`src/rtl/regs_wb.sv`:
```
// Writeback sequencer: merges ALU and load results into an in-order FIFO and
// drains one entry per cycle onto the register file write port, with forwarding.
module regs_wb #(
    parameter int W     = 32,
    parameter int DEPTH = 4
) (
    input  logic         clk,
    input  logic         rstn,
    input  logic         alu_valid,
    output logic         alu_ready,
    input  logic [4:0]   alu_rd,
    input  logic [W-1:0] alu_val,
    input  logic         ld_valid,
    output logic         ld_ready,
    input  logic [4:0]   ld_rd,
    input  logic [W-1:0] ld_val,
    output logic         wen,
    output logic [4:0]   rd,
    output logic [W-1:0] rd_val,
    input  logic [4:0]   q_rs1,
    input  logic [4:0]   q_rs2,
    output logic         fwd1_hit,
    output logic [W-1:0] fwd1_val,
    output logic         fwd2_hit,
    output logic [W-1:0] fwd2_val,
    output logic         pending,
    output logic         empty
);
    localparam int AW = $clog2(DEPTH);
    localparam int CW = AW + 1;

    logic [4:0]    ent_rd  [DEPTH];
    logic [W-1:0]  ent_val [DEPTH];
    logic [AW-1:0] rd_ptr;
    logic [AW-1:0] wr_ptr;
    logic [AW-1:0] alu_slot;
    logic [CW-1:0] count;
    logic [CW-1:0] free;
    logic          ld_push;
    logic          alu_push;
    logic          pop;

    // Readiness only looks at the registered count; the load unit owns the last slot.
    assign free      = CW'(DEPTH) - count;
    assign ld_ready  = free >= CW'(1);
    assign alu_ready = (free >= CW'(2)) || ((free == CW'(1)) && !ld_valid);

    assign ld_push  = ld_valid && ld_ready && (ld_rd != 5'd0);
    assign alu_push = alu_valid && alu_ready && (alu_rd != 5'd0);
    assign pop      = count != '0;
    assign alu_slot = ld_push ? wr_ptr + AW'(1) : wr_ptr;

    always_ff @(posedge clk) begin
        if (ld_push) begin
            ent_rd[wr_ptr]  <= ld_rd;
            ent_val[wr_ptr] <= ld_val;
        end
        if (alu_push) begin
            ent_rd[alu_slot]  <= alu_rd;
            ent_val[alu_slot] <= alu_val;
        end
    end

    always_ff @(posedge clk) begin
        if (!rstn) begin
            count  <= '0;
            rd_ptr <= '0;
            wr_ptr <= '0;
            wen    <= 1'b0;
            rd     <= 5'd0;
            rd_val <= '0;
        end else begin
            wr_ptr <= wr_ptr + AW'(ld_push) + AW'(alu_push);
            count  <= count + CW'(ld_push) + CW'(alu_push) - CW'(pop);
            if (pop) begin
                wen    <= 1'b1;
                rd     <= ent_rd[rd_ptr];
                rd_val <= ent_val[rd_ptr];
                rd_ptr <= rd_ptr + AW'(1);
            end else begin
                wen <= 1'b0;
            end
        end
    end

    // Later matches overwrite earlier ones, so the newest pending write wins.
    function automatic logic [W:0] lookup(input logic [4:0] q);
        logic [W:0]    res;
        logic [AW-1:0] idx;
        res = '0;
        if (wen && (rd == q)) res = {1'b1, rd_val};
        for (int i = 0; i < DEPTH; i++) begin
            idx = rd_ptr + AW'(i);
            if ((CW'(i) < count) && (ent_rd[idx] == q)) res = {1'b1, ent_val[idx]};
        end
        if (q == 5'd0) res = '0;
        return res;
    endfunction

    always_comb begin
        {fwd1_hit, fwd1_val} = lookup(q_rs1);
        {fwd2_hit, fwd2_val} = lookup(q_rs2);
    end

    assign pending = (count != '0) || wen;
    assign empty   = !pending;

endmodule

```
`config.mk`:
```
export PLATFORM = ihp-sg13g2
export DESIGN_NAME = regs_wb
export DESIGN_NICKNAME = d
export VERILOG_FILES = /design/src/rtl/regs_wb.sv
export SDC_FILE = /design/constraint.sdc
export NUM_CORES = 1
export LEC_CHECK = 0
export ABC_AREA = 1
export ABC_CLOCK_PERIOD_IN_PS = 4200
export BUFFER_PORTS_ARGS = -buffer_cell sg13g2_buf_2
export CAP_MARGIN = 10
export CORE_UTILIZATION = 35
export CTS_CLUSTER_SIZE = 6
export DETAILED_ROUTE_END_ITERATION = 10
export GPL_ROUTABILITY_DRIVEN = 0
export GPL_TIMING_DRIVEN = 0
export MAX_ROUTING_LAYER = Metal4
export PLACE_DENSITY_LB_ADDON = 0.08
export SLEW_MARGIN = 20
export SYNTH_ARGS = -nofsm -noshare
export SYNTH_HDL_FRONTEND = slang
export SYNTH_SLANG_ARGS = --single-unit
```
`constraint.sdc`:
```
create_clock -name clk -period 4.2 [get_ports clk]
set_input_delay 0.42 -clock clk [delete_from_list [all_inputs] [get_ports clk]]
set_output_delay 0.42 -clock clk [all_outputs]
set_load 0.05 [all_outputs]
```
==> metrics.yaml <==
status: "complete, but fails checks"
failed_checks: "fanout limit"
grtUsagemetal2_pct: 29.69
io_pins: 196
arrival_ns: 3.26
cts_sinks: 195
rrSetupSlack_ns: 1.85
root_buffer: "buf_16"
die_h_um: 343.2
postRouteAntennaNets: 0
drv_cap: 0
cts_buffer_depth: 3
clk_pin_slew_ns: 0.02
cts_setup_buffers: 0
tightest_slew_ns: 0.4961
nWellTaps: 0
hold_viol_final: 0
area_delta_synth_final_pct: 20.68
min_path_type: "in -> reg"
swShare_pct: 45.98
power_frac_seq_pct: 27.9
worst_slack_ns: 0.5180
grt_overflow: 0
total_leakage_power_nw: 3584
fin_crit_ns: 3.682
cts_buffers: 49
grt_pass1_vias: 20930
setup_viol: 0
yosysUniqueCellTypes: 35
max-vdd-ir-drop_uv: 12860
std_cell_rows: 81
wl_per_cell_um: 35.95
internal_power_mw: 8.072
endpoint_kind: "primary output"
viasPerCell: 6.225
totalPowerFinal_mw: 14.95
drc_errors: 0
instances_no_fill: 3383
use_metal3_pct: 23.62
finalSetupTns_ns: 0
power_frac_comb_pct: 55.7
placed_cell_area_um2: 37890
critPathRequiredTime_ns: 3.78
netlist_instances: 2738
nets: 3470
portBuffers: 184
max_freq_mhz: 271.6
post-place-ws_ns: 0.8855
cts_tree: "built"
cts_resized: 0
synth_area_per_cell_um2: 12.14
slew_viol_final: 0
rsz0062_at_grt: "no"
drive_gt1_share_pct: 17.85
groute.usage.overall_pct: 18.37
h-tree-depth: 5
dp_cells: 3331
drv_fanout: 1
synthTopCellsByArea: "dfrbpq_1 (29%), o21ai_1 (17%), nand2_1 (8.4%), nor2b_1 (5.4%), a21oi_1 (4.8%)"
busiest_layer: "Metal2"
fin_crit_sh_pct: 87.67
final_area_um2: 40130
maxSlewHeadroom_pct: 80.22
synth_top_area_share_pct: 28.73
grt_pass1_wl_um: 170600
hold_slack_ns: 0.3145
metal4_usage_pct: 0.4841
routed_wl_um: 121600
drtIter0Drc: 1652
drt-pass1-iter-count: 5
p_per_area_nw_per_um2: 372.5
clk_latency_ns: 0.32
synth_seq_cells: 195
synth_area_um2: 33250
yosysWarnings: 1
grt_max_degree: 17
vias: 21060
crit_type: "reg -> out"
antenna_found_initial: 0
cts_hold_buffers: 0
yosysTopAreaCell: "dfrbpq_1"
yosysSeqAreaShare_pct: 28.73
core_um2: 94210
finalClockSkew_ns: 0.02432
fp.dieW_um: 343.2
power.switching_mw: 6.872
diodes: 0
start_util_pct: 35.29
startpoint_type: "flop"
final_util_pct: 42.59
dieArea_um2: 117800
pwr-share-clk_pct: 16.4
n_fill_cell: 6194
critPathMaxFanout: 8
dpl.hpwl_um: 105100
==> power by group through the flow <==
| stage | registers [mW] | clock network (mW) | logic, mW |
|---|---|---|---|
| 2_1_floorplan | 4.20 | 0 | 5.10 |
| 3_3_place_gp | 4.17 | 0 | 7.63 |
| 3_5_place_dp | 4.18 | 0 | 8.21 |
| 4_1_cts | 4.17 | 2.46 | 8.23 |
| 5_1_grt | 4.24 | 2.56 | 9.03 |
| 6_report | 4.17 | 2.46 | 8.32 |
==> layer usage <==
layer	vias to the layer above	routed length [um]
Metal5	-	0
Metal4	0	6706
Metal3	864	59700
Metal2	9799	55200
Metal1	10400	-
==> flip-flops by register name, indices dropped and copies added (netlist names), named ones only <==
name / count
wen: 1
rd: 5
rd_val: 32
rd_ptr: 2
ent_val: 128
wr_ptr: 2
count: 3
ent_rd: 20
==> worst paths after layout <==
path                                       end            from  cells past startpoint
worst min register to register  ent_val[1][23]  ent_val[1][23]                      2
worst min-delay path            ent_val[3][31]     alu_val[31]                      3
worst max-delay path              fwd1_val[31]       rd_ptr[0]                     20
worst max register to register  ent_val[3][27]        count[2]                     20
==> critical path: stages, from the launching register on <==
cell	delay, ns
dfrbpq_1	0.20
buf_16	0.10
buf_8	0.07
buf_1	0.15
buf_8	0.12
buf_1	0.14
o21ai_1	0.26
nand2_2	0.09
nand2_2	0.07
xnor2_1	0.09
nor2_1	0.06
nand2_2	0.09
buf_16	0.10
buf_1	0.39
buf_16	0.18
buf_1	0.23
nor2_2	0.06
nor2b_1	0.07
nand2_1	0.06
a21oi_1	0.18
buf_2	0.21
==> logic make-up after synthesis <==
family                    count (synthesis)  synth area share [%]
AOI/OAI and AO/OA                       954                 27.35
buffers and inverters                   457                 14.50
and+or+nand+nor                        1092                 27.69
DFF                                     195                 28.73
xor gates and xnor gates                 39                 1.703
other                                     1               0.02183
==> synthesized netlist by cell type (all sizes together) <==
library cell	count
nand2b	8
nand3b	1
a21o	2
nand2	462
xor2	4
inv	196
nor2	223
nand4	3
nor3	76
and2	1
or2	2
tiehi	1
buf	261
a22oi	110
o21ai	622
xnor2	35
nor2b	202
nor4	1
a21oi	220
dfrbpq	195
nand3	113
==> layout by cell type, fill, tap and decap left out, types with 74 or more instances in the layout <==
cell        n
nand2_2    79
buf_2     245
nor2b_1   198
nand2_1   383
nor3_1     74
a21oi_1   177
o21ai_1   622
a22oi_1   110
nand3_1   113
buf_1     308
dfrbpq_1  195
nor2_1    168
inv_1     182
tiehi     195
==> area by class of cell <==
class	instances	area, um2	area share, %
plain buffers	261	3634	9.057
clock buffers	49	2223	5.539
clock inverters	3	16.33	0.04070
inverters	196	1187	2.957
multi-input cells	2085	18870	47.02
flip-flops and latches	195	9553	23.81
tie cells	195	1415	3.527
repair buffers	399	3230	8.049
Note: power is estimated with default switching activity, not from simulation.
